[config.mk]
export PLATFORM = asap7
export DESIGN_NAME = output_neuron_seq
export DESIGN_NICKNAME = d
export VERILOG_FILES = /design/src/rtl/output_neuron_seq.sv
export SDC_FILE = /design/constraint.sdc
export NUM_CORES = 1
export LEC_CHECK = 0
export BUFFER_PORTS_ARGS = -buffer_cell BUFx4_ASAP7_75t_R
export CORE_UTILIZATION = 45
export CORNER = TC
export DETAILED_ROUTE_END_ITERATION = 10
export GPL_TIMING_DRIVEN = 1
export PLACE_DENSITY_LB_ADDON = 0.08
export SLEW_MARGIN = 20
export SYNTH_ARGS = -nofsm -noshare
export SYNTH_HDL_FRONTEND = slang
export SYNTH_SLANG_ARGS = --single-unit
export TNS_END_PERCENT = 30
[constraint.sdc]
# times in ps, capacitances in fF
create_clock -name clk -period 1490 [get_ports clk]
set_input_delay 149 -clock clk [delete_from_list [all_inputs] [get_ports clk]]
set_output_delay 149 -clock clk [all_outputs]
set_load 1 [all_outputs]
[src/rtl/output_neuron_seq.sv]
// Sequential output-layer neuron.
// Captures four signed hidden-layer outputs on an input_ready strobe. It then
// runs a 4-cycle serial multiply-accumulate against static 5-bit weights,
// using one shared multiplier. Optional ReLU and saturation are applied next,
// and the result is presented with a one-cycle result_ready pulse.
// Ports:
//   clk, rst            : rising-edge clock, synchronous active-high reset
//   input_ready         : strobe, in0..in3 valid in this cycle
//   in0..in3            : signed hidden-layer outputs (input_width)
//   w0..w3              : signed static weights (5 bits)
//   result              : registered signed neuron output (output_width)
//   result_ready        : one-cycle pulse, result valid in same cycle
//   busy                : MAC sequence in progress
//   overrun             : sticky, strobe arrived while busy
module output_neuron_seq #(
  parameter int unsigned input_width  = 12,
  parameter int unsigned output_width = 16,
  parameter int unsigned RELU         = 0
) (
  input  logic                           clk,
  input  logic                           rst,
  input  logic                           input_ready,
  input  logic signed [input_width-1:0]  in0,
  input  logic signed [input_width-1:0]  in1,
  input  logic signed [input_width-1:0]  in2,
  input  logic signed [input_width-1:0]  in3,
  input  logic signed [4:0]              w0,
  input  logic signed [4:0]              w1,
  input  logic signed [4:0]              w2,
  input  logic signed [4:0]              w3,
  output logic signed [output_width-1:0] result,
  output logic                           result_ready,
  output logic                           busy,
  output logic                           overrun
);

  localparam int unsigned PROD_W = input_width + 5;
  localparam int unsigned ACC_W  = input_width + 7;
  // Compare width wide enough for both the accumulator and the clamp limits
  localparam int unsigned CMP_W  = (ACC_W > output_width) ? ACC_W : output_width;

  localparam logic signed [CMP_W-1:0] SAT_MAX =
    {{(CMP_W-output_width+1){1'b0}}, {(output_width-1){1'b1}}};
  localparam logic signed [CMP_W-1:0] SAT_MIN =
    {{(CMP_W-output_width+1){1'b1}}, {(output_width-1){1'b0}}};

  typedef enum logic [0:0] {S_IDLE = 1'b0, S_MAC = 1'b1} state_t;

  state_t                          r_state;
  state_t                          w_state_nxt;
  logic        [1:0]               r_idx;
  logic signed [input_width-1:0]   r_x [4];
  logic signed [ACC_W-1:0]         r_acc;
  logic signed [output_width-1:0]  r_result;
  logic                            r_result_ready;
  logic                            r_busy;
  logic                            r_overrun;

  logic                            w_load;
  logic                            w_mac;
  logic                            w_done;
  logic signed [input_width-1:0]   w_x_sel;
  logic signed [4:0]               w_w_sel;
  logic signed [PROD_W-1:0]        w_prod;
  logic signed [ACC_W-1:0]         w_sum;
  logic signed [CMP_W-1:0]         w_sum_ext;
  logic signed [CMP_W-1:0]         w_relu;
  logic signed [output_width-1:0]  w_sat;

  // State register
  always_ff @(posedge clk) begin
    if (rst) r_state <= S_IDLE;
    else     r_state <= w_state_nxt;
  end

  // Next-state logic
  always_comb begin
    w_state_nxt = r_state;
    case (r_state)
      S_IDLE:  if (input_ready) w_state_nxt = S_MAC;
      S_MAC:   if (r_idx == 2'd3) w_state_nxt = S_IDLE;
      default: w_state_nxt = S_IDLE;
    endcase
  end

  // FSM control outputs
  always_comb begin
    w_load = 1'b0;
    w_mac  = 1'b0;
    w_done = 1'b0;
    case (r_state)
      S_IDLE: w_load = input_ready;
      S_MAC: begin
        w_mac  = 1'b1;
        w_done = (r_idx == 2'd3);
      end
      default: ;
    endcase
  end

  // Operand select for the shared multiplier
  always_comb begin
    w_x_sel = r_x[0];
    w_w_sel = w0;
    case (r_idx)
      2'd1: begin w_x_sel = r_x[1]; w_w_sel = w1; end
      2'd2: begin w_x_sel = r_x[2]; w_w_sel = w2; end
      2'd3: begin w_x_sel = r_x[3]; w_w_sel = w3; end
      default: ;
    endcase
  end

  // Multiply-accumulate, then ReLU ahead of the clamp
  always_comb begin
    w_prod    = PROD_W'(w_x_sel) * PROD_W'(w_w_sel);
    w_sum     = r_acc + ACC_W'(w_prod);
    w_sum_ext = CMP_W'(w_sum);
    w_relu    = ((RELU != 0) && w_sum[ACC_W-1]) ? '0 : w_sum_ext;
    if (w_relu > SAT_MAX)      w_sat = output_width'(SAT_MAX);
    else if (w_relu < SAT_MIN) w_sat = output_width'(SAT_MIN);
    else                       w_sat = output_width'(w_relu);
  end

  // Datapath and registered outputs
  always_ff @(posedge clk) begin
    if (rst) begin
      r_idx          <= 2'd0;
      r_acc          <= '0;
      r_result       <= '0;
      r_result_ready <= 1'b0;
      r_busy         <= 1'b0;
      r_overrun      <= 1'b0;
      for (int i = 0; i < 4; i++) r_x[i] <= '0;
    end else begin
      r_result_ready <= 1'b0;
      if (w_load) begin
        r_x[0] <= in0;
        r_x[1] <= in1;
        r_x[2] <= in2;
        r_x[3] <= in3;
        r_acc  <= '0;
        r_idx  <= 2'd0;
        r_busy <= 1'b1;
      end
      if (w_mac) begin
        r_acc <= w_sum;
        r_idx <= r_idx + 2'd1;
      end
      // Final term goes straight into the result register
      if (w_done) begin
        r_result       <= w_sat;
        r_result_ready <= 1'b1;
        r_busy         <= 1'b0;
      end
      if (input_ready && r_busy) r_overrun <= 1'b1;
    end
  end

  assign result       = r_result;
  assign result_ready = r_result_ready;
  assign busy         = r_busy;
  assign overrun      = r_overrun;

endmodule

* Yosys cells after proc, flatten, opt, wreduce, memory -nomap -nowiden *
Memories as Yosys holds them, arrays and structs flattened.
Cells that the tools add are included.

word-level totals
  flip-flop bits (word level) = 41
  RAM bits = 48
  input port bits = 71
  output and inout bits = 19
  word-level logic and storage cells = 48
  memories = 1

memory list
  name  words  bits a word  rd ports  clocked after memory_dff  wr ports  RTL line  RTL
  r_x   4      12           4         0                         4         52        logic signed [input_width-1:0] r_x [4];

cells by class
  add/subtract/negate cells = 2
  multipliers = 1
  magnitude comparators = 2
  equality and inequality tests = 3
  muxes and demuxes = 24
  bitwise operators = 5
  reduce and logical (&&, ||, !) cells = 3

operators by type and width
  operator                number
  $mux W12                4
  $mux W19                2
  $pmux W12 S3            1
  $mux W16                2
  $add A19 B17 Y19        1
  $gt A19 B16 Y1 const B  1
  $lt A19 B16 Y1 const B  1
  $mul A12 B5 Y17         1
  $pmux W5 S3             1
  $mux W1                 11
  $eq A2 B2 Y1 const B    2
  $mux W2                 2
  $or A1 B1 Y1            4
  $add A2 B1 Y2 const B   1
  $eq A2 B1 Y1 const B    1
  $pmux W1 S2             1
  $reduce_bool A2 Y1      1
  $reduce_or A2 Y1        1
  $logic_and A1 B1 Y1     1
  $not A1 Y1              1

* Logic depth before layout (Yosys ltp) *
Gate-level depths: netlist of run 1.

  depth after elaboration = 7
  gate-level depth with buffers = 27
  mapped depth without buffers = 23

* Worst setup path after synthesis of run 1 *
Ideal clock, no wire load.

  path kind = register to register
  start point = reg r_idx[1]
  end point = reg r_result[2], in the netlist result[2]
  setup time = 5.7 ps
  data arrival time = 966.6 ps
  required time = 1484.3 ps
  path slack = 517.7 ps
  cell stages (with the launch flop) = 27
  path buffers = 4
  period minus slack after synthesis = 972.3 ps
  cells stage by stage = DFFHQNx1 -> BUFx12f -> BUFx6f -> BUFx2 -> BUFx2 -> NOR2x1 -> AO21x1 -> AO21x1 -> AND2x2 -> FAx1 -> FAx1 -> FAx1 -> INVx1 -> FAx1 -> INVx1 -> FAx1 -> AND2x2 -> OR3x1 -> AO31x2 -> AO21x1 -> OA211x2 -> OA22x2 -> XNOR2x2 -> OR2x2 -> OA211x2 -> OA211x2 -> AO21x2

on the way
  cells in the longest elaborated chain, start to end = 7
  elaborated cells between the ends (all ways) = 12
  those cells by class = 1 x add/sub; 1 x mul; 2 x order compare; 3 x eq/ne; 5 x mux

ends and longest elaborated chain
  element                                      RTL line  RTL
  from (decl)                                  51        logic [1:0] r_idx;
  from (signal assigned)                       147       r_idx <= r_idx + 2'd1;
  $eq A2 B2 Y1, or another cell as far along   95, 105
  $pmux W12 S3 or $pmux W5 S3 (tied branches)  105       case (r_idx)
  $mul A12 B5 Y17                              115       w_prod = PROD_W'(w_x_sel) * PROD_W'(w_w_sel);
  $add A19 B17 Y19                             116       w_sum = r_acc + ACC_W'(w_prod);
  $lt A19 B16 Y1                               120       else if (w_relu < SAT_MIN) w_sat = output_width'(SAT_MIN);
  $mux W16                                     120
  $mux W16                                     119       if (w_relu > SAT_MAX) w_sat = output_width'(SAT_MAX);
  to (signal assigned)                         151       r_result <= w_sat;
  to (decl)                                    54        logic signed [output_width-1:0] r_result;

Parallel ways exist; a longest one is shown, timed or not.
A chain may end at the register's enable or synchronous reset.

* Worst setup path after layout of run 1 *
  start point = reg r_idx[0]
  end point = reg r_result[4], in the netlist result[4]

The elaborated chain is that of the path after synthesis.

==> results of run 1 <==
cells by family (layout without fill, tap and decap cells):
family                   Yosys count  after routing  synth area share [%]
XOR/XNOR                          61             61                  9.42
flip-flops                        89             89                  24.9
buffers and inverters            164            227                  8.93
AO/OA/AOI/OAI                    213            213                  25.6
AND/OR/NAND/NOR                  237            237                  20.4
adder cells (fa/ha/maj)           57             57                  10.7
synth_stat cells, types with 9 or more instances:
cell type	number	area [um^2]
FAx1	50	10.2
AO22x1	49	6.43
NAND2x1	53	4.64
XOR2x2	14	2.25
AO211x2	9	2.10
AO21x1	54	4.72
AND3x1	21	1.84
AND2x2	65	5.69
OR2x2	21	1.84
XNOR2x2	46	7.38
AOI211x1	11	1.92
OA211x2	28	3.27
AOI21x1	13	1.52
OR3x1	19	1.66
INVx1	115	5.03
OA21x2	14	1.43
DFFHQNx1	89	26.0
NOR2x1	46	4.02
BUFx2	38	2.77
layout by cell type, fill, tap and decap left out, types with 3 or more instances in the layout:
master    instances
AND2x2           65
AND2x4            3
AND3x1           21
AND4x1            4
AO211x2           9
AO21x1           54
AO221x1           8
AO22x1           49
AO31x2            3
AO32x1            4
AOI211x1         11
AOI21x1          13
AOI221x1          5
BUFx4            98
DFFHQNx1         88
FAx1             50
INVx1           115
MAJx2             7
NAND2x1          53
NOR2x1           46
OA211x2          28
OA21x2           14
OAI21x1           7
OR2x2            21
OR3x1            19
XNOR2x2          46
XOR2x2           14
report_power, final:
part           total (mW)  switching [mW]  internal, mW
Combinational       0.359           0.188         0.171
Sequential         0.0908         0.00670        0.0840
Clock              0.0500          0.0276        0.0224
Total               0.500           0.222         0.278
worst max-delay path, cell delays in order (launching register included):
cell	delay (ps)
DFFHQNx1	133
INVx2	72
OA211x2	66
AO21x1	66
NOR2x1	31
FAx1	72
FAx1	81
FAx1	76
INVx1	19
FAx1	77
INVx1	33
FAx1	39
AND2x2	33
OR3x1	34
AO31x2	21
AO21x1	30
OA211x2	38
OA22x2	28
XNOR2x2	32
AO32x1	56
OA211x2	51
AO21x2	26
flip-flops by register name, indices dropped and copies added (netlist names):
name          flops
overrun           1
busy              1
result_ready      1
r_idx             2
r_x              48
r_state           1
r_acc            19
result           16
per-stage QoR:
step	setup WS [ps]	cell area [um^2]	util, %
2_1_floorplan	518	104	-
3_3_place_gp	388	113	49.1
3_5_place_dp	364	113	49.2
4_1_cts	361	115	50.3
5_1_grt	322	115	50.3
6_report	364	115	50.3
per-layer routing:
layer | vias up | routed length [um]
M7 | - | 0
M6 | 0 | 0
M5 | 0 | 62
M4 | 62 | 155
M3 | 324 | 1080
M2 | 4003 | 859
M1 | 2733 | -
area by class of cell:
type,instances,area (um^2),area share (%)
Timing Repair Buffer,93,9.55,8.28
Tap cell,112,3.27,2.83
Multi-Input combinational cell,568,68.8,59.6
Inverter,118,5.29,4.59
Clock buffer,11,1.56,1.35
Sequential cell,89,26.0,22.5
Clock inverter,5,0.904,0.784
path summary, 6_finish.rpt:
check              endpoint  slack (ps)  cells after the start
setup reg to reg  result[4]         364                     21
hold / removal    result[6]          63                      1
hold reg to reg   result[6]          63                      1
setup / recovery  result[4]         364                     21
==> flow_metrics.py, run 1 <==
metrics = {
    "clocking": {
        "clock-sinks": 89,
        "hold_buffers": 0,
        "h-tree-depth": 3,
        "numCtsBuffers": 9,
        "clk_pin_slew_ps": 32,
        "clockBufferDepth": 2,
        "ctsResizeCount": 0,
        "cts_root_buf": "BUFx4",
        "clock_latency_ps": 69,
        "postCtsSetupRepairBufs": 0,
        "cts_tree": "done",
    },
    "cells_and_area": {
        "finalNetCount": 1000,
        "fillCellCount": 1214,
        "area.growth.synth_to_final_pct": 10.9,
        "diodes": 0,
        "fin_cells": 996,
        "drive_gt1_share_pct": 37.1,
    },
    "routing": {
        "drc": 0,
        "final_antenna_net_count": 0,
        "vias_per_cell": 7.15,
        "drt-initial-drc-count": 174,
        "via_count": 7122,
        "wl_per_cell_um": 2.16,
        "routed_wl_um": 2150,
        "dr.pass1.iters": 4,
    },
    "place": {
        "place_hpwl_um": 1760,
        "port_buffers": 89,
        "placed_cells": 980,
        "gp_congestion": 0.582,
    },
    "yosys": {
        "synth.avg_cell_area_um2": 0.127,
        "ys_seq_area_share_pct": 24.9,
        "netlist_area_um2": 104,
        "netlist_instances": 821,
        "synthDistinctLibCells": 42,
        "yosysWarnings": 1,
        "synth_ff_type": "DFFHQNx1",
        "async_flop_share_pct": 0,
        "ys_ff_latch": 89,
        "syn-num-nets": 942,
    },
    "sta": {
        "finalCritPeriodShare_pct": 75.5,
        "tns_ps": 0,
        "period_needed_ps": 1126,
        "skew_ps": 6.41,
        "fmax_mhz": 888,
        "worst_pin_slew_ps": 208,
        "final_max_slew_viol_count": 0,
        "hold_ws_ps": 62.5,
        "final-hold-violation-count": 0,
        "rsz0062_at_grt": "no",
        "setup-violations-final": 0,
        "max-slew-margin-rel_pct": 35.1,
    },
    "flow_run": {
        "maxCapViolCount": 0,
    },
    "pwr": {
        "leakagePower_nw": 99.2,
        "power_density_mw_per_mm2": 4330,
        "vdd_drop_max_mv": 2.22,
        "total_power_uw": 500,
    },
    "critical_path": {
        "r2r_start": "r_idx[0]",
        "crit_required_ps": 1556,
        "crit_start": "r_idx[0]",
        "start_kind": "register",
        "arrival_ps": 1191,
        "worstSetupPathType": "reg -> reg",
        "end_kind": "register",
        "crit_fanout": 24,
    },
    "global_route": {
        "grt_pass1_wl_um": 3490,
        "grt_pass1_vias": 6999,
        "grt_max_degree": 53,
        "grtUsagem4_pct": 2.68,
        "grtUsagem3_pct": 18.6,
        "busiest_layer": "M2",
        "overflow": 0,
        "use_m2_pct": 20.3,
        "grt_use_total_pct": 9.04,
    },
    "die": {
        "die_area_um2": 296,
        "start_util_pct": 45.3,
        "dieHeight_um": 17.2,
        "rows": 56,
        "coreArea_um2": 229,
        "die_x_um": 17.2,
        "pin_count": 90,
    },
    "min_path": {
        "min_from": "result[6]",
        "hold_class": "reg -> reg",
    },
    "status": {
        "status": "finished, final reports clean",
    },
}
Power figures use the tool's default switching activity.
==> inputs of run 2 (changes only) <==
==> constraint.sdc (replaced) <==
# times in ps, capacitances in fF
create_clock -name clk -period 970 [get_ports clk]
set_input_delay 97 -clock clk [delete_from_list [all_inputs] [get_ports clk]]
set_output_delay 97 -clock clk [all_outputs]
set_load 1 [all_outputs]
==> flow_metrics.py, run 2 (synthesis results as in run 1) <==
metrics = {
    "status": {
        "status": "finished, final reports clean",
    },
    "routing": {
        "final_antenna_net_count": 0,
        "wl_per_cell_um": 2.14,
        "drc": 0,
        "dr.pass1.iters": 3,
        "m4_length_um": 128,
        "wl_m3_um": 1070,
        "routed_wl_um": 2160,
        "via_count": 7076,
        "drt-initial-drc-count": 158,
        "wl_m2_um": 911,
        "vias_per_cell": 7.01,
    },
    "place": {
        "port_buffers": 89,
        "gp_congestion": 0.569,
        "place_ws_ps": 19.1,
        "place_hpwl_um": 1750,
        "place_area_um2": 114,
        "placed_cells": 990,
    },
    "cells_and_area": {
        "finalNetCount": 1013,
        "final_cell_mix": "INVx1, BUFx4, DFFHQNx1",
        "largest_reg_flops": 48,
        "fin_cells": 1009,
        "final_common_cell": "INVx1",
        "diodes": 0,
        "drive_gt1_share_pct": 38.1,
        "area.growth.synth_to_final_pct": 12.4,
        "top_register": "r_x",
        "final_cell_area_um2": 117,
    },
    "critical_path": {
        "crit_fanout": 49,
        "r2r_start": "r_idx[1]",
        "worstSetupPathType": "reg -> reg",
        "crit_start": "r_idx[1]",
        "start_kind": "register",
        "end_kind": "register",
        "crit_required_ps": 1035,
        "arrival_ps": 997,
    },
    "min_path": {
        "hold_class": "in -> reg",
        "min_from": "in2[9]",
    },
    "global_route": {
        "grt_pass1_vias": 7010,
        "grt_use_total_pct": 9.01,
        "overflow": 0,
        "grt_pass1_wl_um": 3480,
        "grt_max_degree": 50,
    },
    "die": {
        "pin_count": 90,
        "dieHeight_um": 17.2,
        "start_util_pct": 45.3,
        "coreArea_um2": 229,
        "die_area_um2": 296,
        "die_x_um": 17.2,
        "rows": 56,
    },
    "sta": {
        "final_max_slew_viol_count": 0,
        "skew_ps": 6.44,
        "fin_ws_ps": 37.6,
        "fmax_mhz": 1070,
        "worst_pin_slew_ps": 176,
        "final-hold-violation-count": 0,
        "finalCritPeriodShare_pct": 96.1,
        "max-slew-margin-rel_pct": 45.0,
        "setup-violations-final": 0,
        "period_needed_ps": 932,
        "tns_ps": 0,
    },
    "flow_run": {
        "maxCapViolCount": 0,
    },
    "clocking": {
        "cts_root_buf": "BUFx4",
        "clock-sinks": 89,
        "clock_latency_ps": 69,
        "clk_pin_slew_ps": 34,
        "numCtsBuffers": 9,
        "clockBufferDepth": 2,
        "cts_tree": "done",
        "h-tree-depth": 3,
    },
    "pwr": {
        "vdd_drop_max_mv": 3.43,
        "power_density_mw_per_mm2": 6770,
        "leakagePower_nw": 102,
    },
}
## run 2: layout make-up
cell class,count,area (um^2)
clock buffers,13,2.35
clock inverters,3,0.539
fillers,1181,112
inverters,118,5.29
multi-input cells,568,68.8
flip-flops and latches,89,26.0
well taps,112,3.27
repair buffers,106,10.7
## run 2: critical path: stages, from the launching register on
cell	delay (ps)
DFFHQNx2	68
BUFx6f	35
AND2x2	38
AO211x2	27
NAND2x1	32
AND2x2	33
FAx1	67
FAx1	78
FAx1	65
INVx1	19
FAx1	58
INVx1	23
FAx1	40
OR2x2	34
AO21x1	23
AO31x2	23
AO21x1	30
OA211x2	35
OA22x2	23
XNOR2x2	39
OR2x2	24
OA211x2	43
OA211x2	38
AO21x2	26
## run 2: timing repair
item,4_1_cts,5_1_grt
endpoints found under the setup margin,0,14
hold buffers,0,0
setup buffers,0,3
gates resized for setup,0,1
## run 2: worst paths after layout
path	cells past startpoint	endpoint	slack, ps
setup / recovery	23	result[4]	38
hold / removal	2	r_x[2][9]	50
setup reg to reg	23	result[4]	38
hold reg to reg	1	result[0]	61
## run 2: power by group
group          switching (mW)  total (mW)  internal [mW]  leakage (nW)
clock                  0.0429      0.0944         0.0514          3.78
sequential            0.00994       0.139          0.129          19.9
combinational           0.290       0.559          0.269          78.7
total                   0.343       0.792          0.449           102
## run 2: metal layers
layer | GRT usage, % | vias to the layer above | share of wire (%)
M7 | 0 | - | 0
M6 | 0 | 0 | 0
M5 | 2.04 | 0 | 2.4
M4 | 2.28 | 55 | 5.9
M3 | 18.2 | 275 | 50
M2 | 21.3 | 3987 | 42
M1 | - | 2759 | -
## run 2: metrics by stage
| stage | hold slack, ps | power (mW) | utilization [%] |
|---|---|---|---|
| 2_1_floorplan | 58.9 | 0.644 | - |
| 3_3_place_gp | 61.6 | 0.700 | 49.5 |
| 3_5_place_dp | 61.7 | 0.704 | 49.6 |
| 4_1_cts | 48.7 | 0.796 | 50.9 |
| 5_1_grt | 46.4 | 0.824 | 51.0 |
| 6_report | 50.2 | 0.792 | 51.0 |
